--- src/rtl/regfile_sb_pkg.sv ---
// Shared constants and types for the regfile_sb slice (register file, forwarding, scoreboard).
// Optional feature macro used across the slice: RF_LINK_PORT_EN.
package regfile_sb_pkg;

    localparam int XLEN_DEF = 32;
    localparam int NREG_DEF = 32;
    localparam int REG_ZERO = 0;
    localparam int REG_LINK = 31;

    // Where a read port takes its operand from, in descending priority after the zero rule.
    typedef enum logic [2:0] {
        SRC_REG,
        SRC_ZERO,
        SRC_LINK,
        SRC_EX,
        SRC_ME,
        SRC_LW,
        SRC_WB
    } fwd_src_e;

endpackage

--- src/rtl/regfile_sb_if.sv ---
// ID-stage register file bus: read ports, issue info, pipeline results and write-back ports.
// RF_LINK_PORT_EN adds the dedicated link-register write port (ra_we/ra_wd).
interface regfile_sb_if
    import regfile_sb_pkg::*;
#(
    parameter int XLEN = XLEN_DEF,
    parameter int AW   = $clog2(NREG_DEF),
    parameter int NRP  = 2
);

    logic [NRP*AW-1:0]   r_addr;
    logic [NRP-1:0]      r_used;
    logic [NRP*XLEN-1:0] r_data;
    logic                stall;

    logic                iss_we;
    logic                iss_long;
    logic [AW-1:0]       iss_wa;

    logic                ex_we;
    logic                ex_ld;
    logic [AW-1:0]       ex_wa;
    logic [XLEN-1:0]     ex_wd;

    logic                me_we;
    logic [AW-1:0]       me_wa;
    logic [XLEN-1:0]     me_wd;

    logic                wb_we;
    logic [AW-1:0]       wb_wa;
    logic [XLEN-1:0]     wb_wd;

    logic                lw_we;
    logic [AW-1:0]       lw_wa;
    logic [XLEN-1:0]     lw_wd;

`ifdef RF_LINK_PORT_EN
    logic                ra_we;
    logic [XLEN-1:0]     ra_wd;
`endif

    modport master (
        output r_addr, r_used,
        output iss_we, iss_long, iss_wa,
        output ex_we, ex_ld, ex_wa, ex_wd,
        output me_we, me_wa, me_wd,
        output wb_we, wb_wa, wb_wd,
        output lw_we, lw_wa, lw_wd,
`ifdef RF_LINK_PORT_EN
        output ra_we, ra_wd,
`endif
        input  r_data, stall
    );

    modport slave (
        input  r_addr, r_used,
        input  iss_we, iss_long, iss_wa,
        input  ex_we, ex_ld, ex_wa, ex_wd,
        input  me_we, me_wa, me_wd,
        input  wb_we, wb_wa, wb_wd,
        input  lw_we, lw_wa, lw_wd,
`ifdef RF_LINK_PORT_EN
        input  ra_we, ra_wd,
`endif
        output r_data, stall
    );

endinterface

--- src/rtl/regfile_sb_scoreboard.sv ---
// Per-register pending bits for long-latency results returning on the lw port,
// plus the RAW and WAW stall terms they produce.
module regfile_sb_scoreboard
    import regfile_sb_pkg::*;
#(
    parameter int NREG = NREG_DEF,
    parameter int AW   = $clog2(NREG),
    parameter int NRP  = 2
) (
    input  logic              clk,
    input  logic              rst,
    input  logic [NRP*AW-1:0] r_addr,
    input  logic [NRP-1:0]    r_used,
    input  logic              iss_we,
    input  logic              iss_long,
    input  logic [AW-1:0]     iss_wa,
    input  logic              lw_we,
    input  logic [AW-1:0]     lw_wa,
    output logic              stall_raw,
    output logic              stall_waw
);

    logic [NREG-1:0] pending;
    logic [NREG-1:0] set_vec;
    logic [NREG-1:0] clr_vec;
    logic [NRP-1:0]  raw_hit;

    always_comb begin
        set_vec = '0;
        clr_vec = '0;
        if (iss_we && iss_long && iss_wa != AW'(REG_ZERO))
            set_vec[iss_wa] = 1'b1;
        if (lw_we)
            clr_vec[lw_wa] = 1'b1;
    end

    // Set is OR-ed after the clear so a new issue keeps ownership of the register.
    always_ff @(posedge clk or negedge rst) begin
        if (!rst)
            pending <= '0;
        else
            pending <= set_vec | (pending & ~clr_vec);
    end

    for (genvar p = 0; p < NRP; p++) begin : g_raw
        logic [AW-1:0] a;
        assign a          = r_addr[p*AW +: AW];
        assign raw_hit[p] = r_used[p] && pending[a] && !(lw_we && lw_wa == a);
    end

    assign stall_raw = |raw_hit;
    assign stall_waw = iss_we && pending[iss_wa] && !(lw_we && lw_wa == iss_wa);

endmodule

--- src/rtl/regfile_sb.sv ---
// GPR file for the 5-stage pipeline: NRP forwarded read ports, load-use and scoreboard stalls.
// Optional RF_LINK_PORT_EN: dedicated link-register write port owning regs[LINK_REG].
module regfile_sb
    import regfile_sb_pkg::*;
#(
    parameter int XLEN     = XLEN_DEF,
    parameter int NREG     = NREG_DEF,
    parameter int AW       = $clog2(NREG),
    parameter int NRP      = 2,
    parameter int LINK_REG = REG_LINK
) (
    input  logic        clk,
    input  logic        rst,
    regfile_sb_if.slave rf
);

    logic [XLEN-1:0]          regs [NREG];
    logic [NRP-1:0][XLEN-1:0] rd;
    logic [NRP-1:0]           lu_hit;
    logic                     stall_raw;
    logic                     stall_waw;
    logic                     wb_ok;
    logic                     lw_ok;

`ifdef RF_LINK_PORT_EN
    localparam logic [AW-1:0] LINK_A = AW'(LINK_REG);
    assign wb_ok = rf.wb_wa != AW'(REG_ZERO) && rf.wb_wa != LINK_A;
    assign lw_ok = rf.lw_wa != AW'(REG_ZERO) && rf.lw_wa != LINK_A;
`else
    assign wb_ok = rf.wb_wa != AW'(REG_ZERO);
    assign lw_ok = rf.lw_wa != AW'(REG_ZERO);
`endif

    // lw is written before wb so that wb wins a same-address collision.
    always_ff @(posedge clk or negedge rst) begin
        if (!rst) begin
            for (int unsigned i = 0; i < NREG; i++)
                regs[AW'(i)] <= '0;
        end else begin
            if (rf.lw_we && lw_ok)
                regs[rf.lw_wa] <= rf.lw_wd;
            if (rf.wb_we && wb_ok)
                regs[rf.wb_wa] <= rf.wb_wd;
`ifdef RF_LINK_PORT_EN
            if (rf.ra_we)
                regs[LINK_A] <= rf.ra_wd;
`endif
        end
    end

    for (genvar p = 0; p < NRP; p++) begin : g_rd
        logic [AW-1:0]   a;
        logic [XLEN-1:0] d;
        fwd_src_e        src;

        assign a = rf.r_addr[p*AW +: AW];

        always_comb begin
            src = SRC_REG;
            if (a == AW'(REG_ZERO))
                src = SRC_ZERO;
`ifdef RF_LINK_PORT_EN
            // Only the link port can change LINK_REG, so pipeline results are never forwarded to it.
            else if (a == LINK_A)
                src = rf.ra_we ? SRC_LINK : SRC_REG;
`endif
            else if (rf.ex_we && rf.ex_wa == a)
                src = SRC_EX;
            else if (rf.me_we && rf.me_wa == a)
                src = SRC_ME;
            else if (rf.lw_we && rf.lw_wa == a)
                src = SRC_LW;
            else if (rf.wb_we && rf.wb_wa == a)
                src = SRC_WB;
        end

        always_comb begin
            case (src)
                SRC_ZERO: d = '0;
`ifdef RF_LINK_PORT_EN
                SRC_LINK: d = rf.ra_wd;
`endif
                SRC_EX:   d = rf.ex_wd;
                SRC_ME:   d = rf.me_wd;
                SRC_LW:   d = rf.lw_wd;
                SRC_WB:   d = rf.wb_wd;
                default:  d = regs[a];
            endcase
        end

        assign rd[p]     = d;
        assign lu_hit[p] = rf.r_used[p] && rf.ex_we && rf.ex_ld
                           && a != AW'(REG_ZERO) && rf.ex_wa == a;
    end

    assign rf.r_data = rd;

    regfile_sb_scoreboard #(
        .NREG (NREG),
        .AW   (AW),
        .NRP  (NRP)
    ) u_sb (
        .clk       (clk),
        .rst       (rst),
        .r_addr    (rf.r_addr),
        .r_used    (rf.r_used),
        .iss_we    (rf.iss_we),
        .iss_long  (rf.iss_long),
        .iss_wa    (rf.iss_wa),
        .lw_we     (rf.lw_we),
        .lw_wa     (rf.lw_wa),
        .stall_raw (stall_raw),
        .stall_waw (stall_waw)
    );

    assign rf.stall = (|lu_hit) || stall_raw || stall_waw;

    a_params: assert property (@(posedge clk)
        (LINK_REG < NREG) && (NREG == (1 << AW)) && (NREG >= 2));

    // A wb/lw collision means the caller ignored the WAW stall.
    a_no_collision: assert property (@(posedge clk) disable iff (!rst)
        !(rf.wb_we && rf.lw_we && rf.wb_wa == rf.lw_wa && rf.wb_wa != AW'(REG_ZERO)));

endmodule
--- src/flat_wrapper.sv ---
// flat-port wrapper written by rule: the top's interface ports become plain ports
module regfile_sb_flat import regfile_sb_pkg::*;
#(
    parameter int XLEN     = XLEN_DEF,
    parameter int NREG     = NREG_DEF,
    parameter int AW       = $clog2(NREG),
    parameter int NRP      = 2,
    parameter int LINK_REG = REG_LINK
)
  (clk, rst, rf_r_addr, rf_r_used, rf_iss_we, rf_iss_long, rf_iss_wa, rf_ex_we, rf_ex_ld, rf_ex_wa, rf_ex_wd, rf_me_we, rf_me_wa, rf_me_wd, rf_wb_we, rf_wb_wa, rf_wb_wd, rf_lw_we, rf_lw_wa, rf_lw_wd, rf_r_data, rf_stall);
  regfile_sb_if #(.XLEN(XLEN), .AW(AW), .NRP(NRP)) rf_i ();
  input  logic clk;
  input  logic rst;
  input wire logic [$bits(rf_i.r_addr)-1:0] rf_r_addr;
  input wire logic [$bits(rf_i.r_used)-1:0] rf_r_used;
  input wire logic [$bits(rf_i.iss_we)-1:0] rf_iss_we;
  input wire logic [$bits(rf_i.iss_long)-1:0] rf_iss_long;
  input wire logic [$bits(rf_i.iss_wa)-1:0] rf_iss_wa;
  input wire logic [$bits(rf_i.ex_we)-1:0] rf_ex_we;
  input wire logic [$bits(rf_i.ex_ld)-1:0] rf_ex_ld;
  input wire logic [$bits(rf_i.ex_wa)-1:0] rf_ex_wa;
  input wire logic [$bits(rf_i.ex_wd)-1:0] rf_ex_wd;
  input wire logic [$bits(rf_i.me_we)-1:0] rf_me_we;
  input wire logic [$bits(rf_i.me_wa)-1:0] rf_me_wa;
  input wire logic [$bits(rf_i.me_wd)-1:0] rf_me_wd;
  input wire logic [$bits(rf_i.wb_we)-1:0] rf_wb_we;
  input wire logic [$bits(rf_i.wb_wa)-1:0] rf_wb_wa;
  input wire logic [$bits(rf_i.wb_wd)-1:0] rf_wb_wd;
  input wire logic [$bits(rf_i.lw_we)-1:0] rf_lw_we;
  input wire logic [$bits(rf_i.lw_wa)-1:0] rf_lw_wa;
  input wire logic [$bits(rf_i.lw_wd)-1:0] rf_lw_wd;
  output wire logic [$bits(rf_i.r_data)-1:0] rf_r_data;
  output wire logic [$bits(rf_i.stall)-1:0] rf_stall;
  assign rf_i.r_addr = rf_r_addr;
  assign rf_i.r_used = rf_r_used;
  assign rf_i.iss_we = rf_iss_we;
  assign rf_i.iss_long = rf_iss_long;
  assign rf_i.iss_wa = rf_iss_wa;
  assign rf_i.ex_we = rf_ex_we;
  assign rf_i.ex_ld = rf_ex_ld;
  assign rf_i.ex_wa = rf_ex_wa;
  assign rf_i.ex_wd = rf_ex_wd;
  assign rf_i.me_we = rf_me_we;
  assign rf_i.me_wa = rf_me_wa;
  assign rf_i.me_wd = rf_me_wd;
  assign rf_i.wb_we = rf_wb_we;
  assign rf_i.wb_wa = rf_wb_wa;
  assign rf_i.wb_wd = rf_wb_wd;
  assign rf_i.lw_we = rf_lw_we;
  assign rf_i.lw_wa = rf_lw_wa;
  assign rf_i.lw_wd = rf_lw_wd;
  assign rf_r_data = rf_i.r_data;
  assign rf_stall = rf_i.stall;
  regfile_sb #(.XLEN(XLEN), .NREG(NREG), .AW(AW), .NRP(NRP), .LINK_REG(LINK_REG)) u_core (.clk(clk), .rst(rst), .rf(rf_i));
endmodule
--- config.mk ---
export PLATFORM = asap7
export DESIGN_NAME = regfile_sb_flat
export DESIGN_NICKNAME = d
export VERILOG_FILES = /design/src/rtl/regfile_sb_pkg.sv /design/src/rtl/regfile_sb_if.sv /design/src/rtl/regfile_sb_scoreboard.sv /design/src/rtl/regfile_sb.sv /design/src/flat_wrapper.sv
export SDC_FILE = /design/constraint.sdc
export NUM_CORES = 2
export LEC_CHECK = 0
export BUFFER_PORTS_ARGS = -buffer_cell BUFx2_ASAP7_75t_R
export CORE_MARGIN = 0.75
export CORE_UTILIZATION = 35
export CORNER = BC
export CTS_BUF_LIST = BUFx4_ASAP7_75t_R BUFx8_ASAP7_75t_R
export DETAILED_ROUTE_END_ITERATION = 7
export PLACE_DENSITY = 0.56
export SYNTH_ARGS = -nofsm -noshare
export SYNTH_HDL_FRONTEND = slang
export SYNTH_SLANG_ARGS = --single-unit
--- constraint.sdc ---
# times in ps, capacitances in fF
create_clock -name clk -period 360 [get_ports clk]
set_input_delay 72 -clock clk [delete_from_list [all_inputs] [get_ports clk]]
set_output_delay 72 -clock clk [all_outputs]
set_load 1 [all_outputs]
* Word level (Yosys, flattened, before mapping)
Cells that the tools add are included.
** Cells by class
- Magnitude comparators :: 12
- Equal/unequal tests :: 19
- Muxes and demuxes :: 38
- Bitwise logic cells :: 7
- Reduce and logical (&&, ||, !) cells :: 45
** Operator list (number)
- 1024-bit bitwise mux :: 2
- 1024-bit 2-to-1 mux :: 2
- 32-bit binary-select mux with 5-bit select :: 2
- 32-bit demux with 5-bit select :: 2
- 32-bit one-hot mux with 5 select lines :: 2
- 32-bit 2-to-1 mux :: 8
- 5-bit == test :: 9
- 32-bit AND :: 1
- 32-bit NOT :: 1
- 32-bit bitwise OR :: 1
- 1-bit logical AND :: 31
- 3-bit 2-to-1 mux :: 10
- 5-bit nonzero test :: 5
- 6-bit >= comparator, second input constant :: 4
- 5-bit by 6-bit < comparator with 1-bit output, second input constant :: 4
- 5-bit NOT with 6-bit output :: 4
- 3-bit == test, second input constant :: 6
- 1-bit binary-select mux with 5-bit select :: 3
- 6-bit by 1-bit < comparator with 1-bit output, second input constant :: 2
- 1-bit demux with 5-bit select :: 2
- 5-bit by 1-bit >= comparator with 1-bit output, second input constant :: 2
- 5-bit zero test :: 2
- 3-bit by 1-bit == test with 1-bit output, second input constant :: 2
- 3-bit by 2-bit == test with 1-bit output, second input constant :: 2
- other kinds (4) :: 12
** Word-level totals
- Bits in registers :: 1056

* Longest topological paths before layout
- Depth after elaboration :: 9
- Depth in mapped cells :: 10
- Depth with buffers taken out :: 6

* Modules after synthesis
Synthesis repeated with hierarchy kept, for this count alone.
** Second synthesis, totals
- Cell total of the unflattened synthesis :: 9339
- Area, all modules :: 1181.272 um2
** Modules (own cells, without submodules)
- regfile_sb :: times used 1, cells each 8990, area each 1139.019 um2, sequential area each 376.047 um2
- regfile_sb_scoreboard :: times used 1, cells each 349, area each 42.253 um2, sequential area each 12.131 um2

* Worst setup path before layout
OpenSTA, ideal clock, no wires.
- Path type :: input to output
- Start point :: input port rf_r_addr[1]
- End point :: output port rf_r_data[8]
- Data arrival time :: 267.2 ps
- Required time :: 288.0 ps
- Setup slack :: 20.8 ps
- Stages :: 8
- Path buffers :: 3
- Cell sequence :: BUFx3 BUFx3 OR5x1 OA31x2 AND2x4 BUFx3 AO222x2 AO221x1
** Between the ends
- Cells in the longest elaborated chain, start to end :: 9
** RTL lines
- from (decl) :: line flat_wrapper.sv:14 : input wire logic [$bits(rf_i.r_addr)-1:0] rf_r_addr;
- 5-bit == test :: line regfile_sb.sv:73 : else if (rf.wb_we && rf.wb_wa == a)
- 1-bit logical AND :: line regfile_sb.sv:73
- 3-bit 2-to-1 mux :: line regfile_sb.sv:73
- 3-bit 2-to-1 mux :: line regfile_sb.sv:71 : else if (rf.lw_we && rf.lw_wa == a)
- 3-bit 2-to-1 mux :: line regfile_sb.sv:69 : else if (rf.me_we && rf.me_wa == a)
- 3-bit 2-to-1 mux :: line regfile_sb.sv:67 : else if (rf.ex_we && rf.ex_wa == a)
- 3-bit 2-to-1 mux :: line regfile_sb.sv:60 : if (a == AW'(REG_ZERO))
- 3-bit == test, or another cell as far along :: line regfile_sb.sv:78 : case (src)
- 32-bit one-hot mux with 5 select lines * :: line regfile_sb.sv:78
- to (decl) :: line flat_wrapper.sv:32 : output wire logic [$bits(rf_i.r_data)-1:0] rf_r_data;
Every way passes the cells marked *; elsewhere a longest branch is shown, timed or not. The select of a mux whose other input is x is not followed.

* Final worst setup path
- Start point :: input port rf_r_addr[0]
- End point :: output port rf_r_data[19]
Same word-level chain as after synthesis.

==> results_dict.tcl <==
set metrics [dict create \
    grt_pass1_wl_um 69700 \
    drt_iter0_markers 4882 \
    worstPathCellList "BUFx12f, BUFx6f, INVx8, BUFx6f, BUFx10, OA211x2, OR3x1, AO21x1, AO32x2, AO221x1, BUFx3" \
    die_h_um 59.4 \
    critical_path_class "input pin to output port" \
    synthCells 9100 \
    synth-async-reset-ratio_pct 100 \
    via_per_inst 10.0 \
    power_frac_seq_pct 37.2 \
    failed_checks "negative setup slack" \
    rsz0062_at_grt "yes" \
    ys_seq_area_share_pct 33.1 \
    drt-total-wl_um 53500 \
    irDropWorstVdd_mv 6.08 \
    period_needed_ps 401 \
    initial_core_util_pct 35.1 \
    period_share_pct 111 \
    hp-class "input pin to asynchronous set/reset pin" \
    post-route-drc-count 0 \
    fp.coreArea_mm2 0.00334 \
    cts_tree "done" \
    firstDrtPassIters 7 \
    nets 10700 \
    critPathMaxFanout 23 \
    antenna_cells 0 \
    power_per_cell_area_mw_per_mm2 13800 \
    p_clk_share_pct 22.9 \
    place_ws_ps -56.3 \
    io_buffers 238 \
    slowest_delay_ps 37 \
    cts-root-buf "BUFx8" \
    p_sw_share_pct 33.4 \
    die_area_mm2 0.00353 \
    cpMostUsedCell "BUFx6f" \
    grt-ovfl-total 0 \
    p_switching_w 0.00622 \
    crit_buf_inv 6 \
    via_count 113000 \
    synth_seq_cells 1024 \
    status "finished with violations" \
    setup_ws_ps -40.9 \
    ant_nets 0 \
    power_w 0.0186 \
    avgSynthCellArea_um2 0.129 \
    drv_cap 0 \
    synth_area_mm2 0.00117 \
    fp.dieW_um 59.4 \
    fmax_mhz 2490 \
    seqCellArea_um2 388 \
    arrival_ps 329 \
    setup_viol 65 \
    grt_max_degree 85 \
    pwr-share-comb_pct 39.9 \
    syn_to_final_growth_pct 14.7 \
    nFillCells 16500 \
    pin_count 239 \
    tightest_slew_ps 284 \
    crit_path_start_kind "input pin" \
    finalClockSkew_ps 0 \
    insertion_delay_ps 97 \
    ys_types 38 \
    multi_input_area_um2 677 \
    clk_pin_slew_ps 12 \
    final_cells 11300 \
    p_leak_nw 740 \
    cts_inserted_buffers 143 \
    internal_power_w 0.0124 \
    required_ps 288 \
    drive_gt1_share_pct 37.8 \
    drv_slew 0 \
    clockBufferDepth 4 \
    hpwl_um 36700 \
    maxSlewHeadroom_pct 11.4 \
    setup.worst_path.end_class "output port" \
    grt_util_all_layers_pct 17.0 \
    most-common-layout-cells "1150 x NAND2x1, 1150 x OA211x2, 1024 x DFFASRHQNx1, 1024 x TIEHIx1, 855 x OA21x2" \
    clock_sinks 1024 \
    grt_pass1_vias 90900 \
    ys.warnings.count 1 \
    htree_num_levels 4 \
    wl_per_cell_um 4.75 \
    hold_viol 0 \
    path_delay_family "compound AO/OA/AOI/OAI gates" \
    gp_congestion 0.642 \
    dp.cells 10700 \
    fin_setup_tns_ps -2077 \
    synth_ff_type "DFFASRHQNx1" \
    fp-row-count 214 \
    critPathSlowestCell "OA211x2" \
]
-- cells by family after synthesis --
| family | count (synthesis) | synth area share (%) |
|---|---|---|
| AOI/OAI and AO/OA | 3563 | 36.5 |
| buffers and inverters | 1758 | 9.47 |
| xor gates and xnor gates | 34 | 0.465 |
| DFF | 1024 | 33.1 |
| other | 1 | 0.00373 |
| and+or+nand+nor | 2720 | 20.4 |
-- timing repair --
action,4_1_cts,5_1_grt
endpoints found under the hold margin,76,0
gates resized for setup,243,175
pin swaps,253,110
endpoints found under the setup margin,65,65
hold buffers,14,0
setup buffers,182,60
gates cloned,8,18
-- worst register-to-register path: stages (launching register included) --
cell and delay [ps]:
DFFASRHQNx1 51, BUFx3 22, BUFx3 17, NOR2x1 8, AO221x1 18, OA21x2 17
-- cells in the mapped netlist (2+ instances only) --
cell type	instances	area share, %
NAND2x1	1152	8.6
OA211x2	1150	11
BUFx2	1148	7.1
DFFASRHQNx1	1024	33
OA21x2	855	7.4
NOR2x1	835	6.2
AO221x1	810	10
INVx1	596	2.2
OR3x1	337	2.5
AO21x1	286	2.1
AOI21x1	245	2.4
AND3x1	158	1.2
AND2x2	100	0.75
OR4x1	73	0.63
AO222x2	64	0.95
AOI211x1	36	0.54
AO32x1	34	0.34
OA31x2	34	0.63
OR2x2	33	0.25
OAI22x1	31	0.39
XNOR2x2	22	0.30
AND4x1	14	0.12
XOR2x2	12	0.16
BUFx3	10	0.075
AND5x1	9	0.089
OAI21x1	8	0.080
AO22x1	4	0.045
AOI22x1	4	0.050
OR5x1	4	0.040
NAND3x1	3	0.041
BUFx6f	2	0.025
-- stage by stage --
| step | hold WS, ps | area [um2] | utilization [%] |
|---|---|---|---|
| after floorplan | 37.4 | 1220 | - |
| after global placement | 38.8 | 1270 | 37.9 |
| after detailed placement | 38.4 | 1270 | 37.9 |
| after CTS | 1.77 | 1330 | 39.8 |
| after global routing | 11.3 | 1350 | 40.3 |
| final | 20.0 | 1350 | 40.3 |
-- power groups by stage --
| stage | clock network (W) | logic [W] | registers, W |
|---|---|---|---|
| after floorplan | 0 | 0.00581 | 0.00682 |
| after detailed placement | 0 | 0.00682 | 0.00701 |
| after global placement | 0 | 0.00676 | 0.00701 |
| after CTS | 0.00421 | 0.00723 | 0.00689 |
| after global routing | 0.00437 | 0.00765 | 0.00697 |
| final | 0.00425 | 0.00743 | 0.00692 |
-- cell type report --
type | count | area share [%]
repair buffers | 1412 | 11.6
well taps | 644 | 1.39
multi-input cells | 6317 | 50.3
flip-flops and latches | 1024 | 28.8
tie cells | 1024 | 3.33
clock inverters | 20 | 0.0953
inverters | 597 | 1.96
clock buffers | 212 | 2.56
-- path summary, 6_finish.rpt --
| check | start | end | slack (ps) | depth (start not counted) |
|---|---|---|---|---|
| worst max register to register | u_core.regs[77] | u_core.regs[77] | 216 | 5 |
| worst min register to register | u_core.u_sb.pending[20] | u_core.u_sb.pending[20] | 39 | 1 |
| worst max-delay path | rf_r_addr[0] | rf_r_data[19] | -41 | 11 |
| max in group asynchronous | rst | u_core.regs[527] | 217 | 4 |
| min in group clk | rf_lw_wd[25] | u_core.regs[793] | 21 | 3 |
| worst min-delay path | rst | u_core.regs[170] | 20 | 3 |
-- sequential cells by signal, summed over array words and instances (netlist names) --
| name | flops |
|---|---|
| u_core.regs | 992 |
| u_core.u_sb.pending | 32 |
-- per-layer routing --
metal | up-vias | track usage (%) | wire length (um)
M3 | 12900 | 34.9 | 25400
M4 | 1740 | 7.67 | 9390
M6 | 22 | 0.636 | 246
M2 | 63000 | 34.3 | 15000
M1 | 34900 | - | -
M7 | - | 0.370 | 137
M5 | 62 | 5.97 | 3230
(Power assumes the default switching activity.)
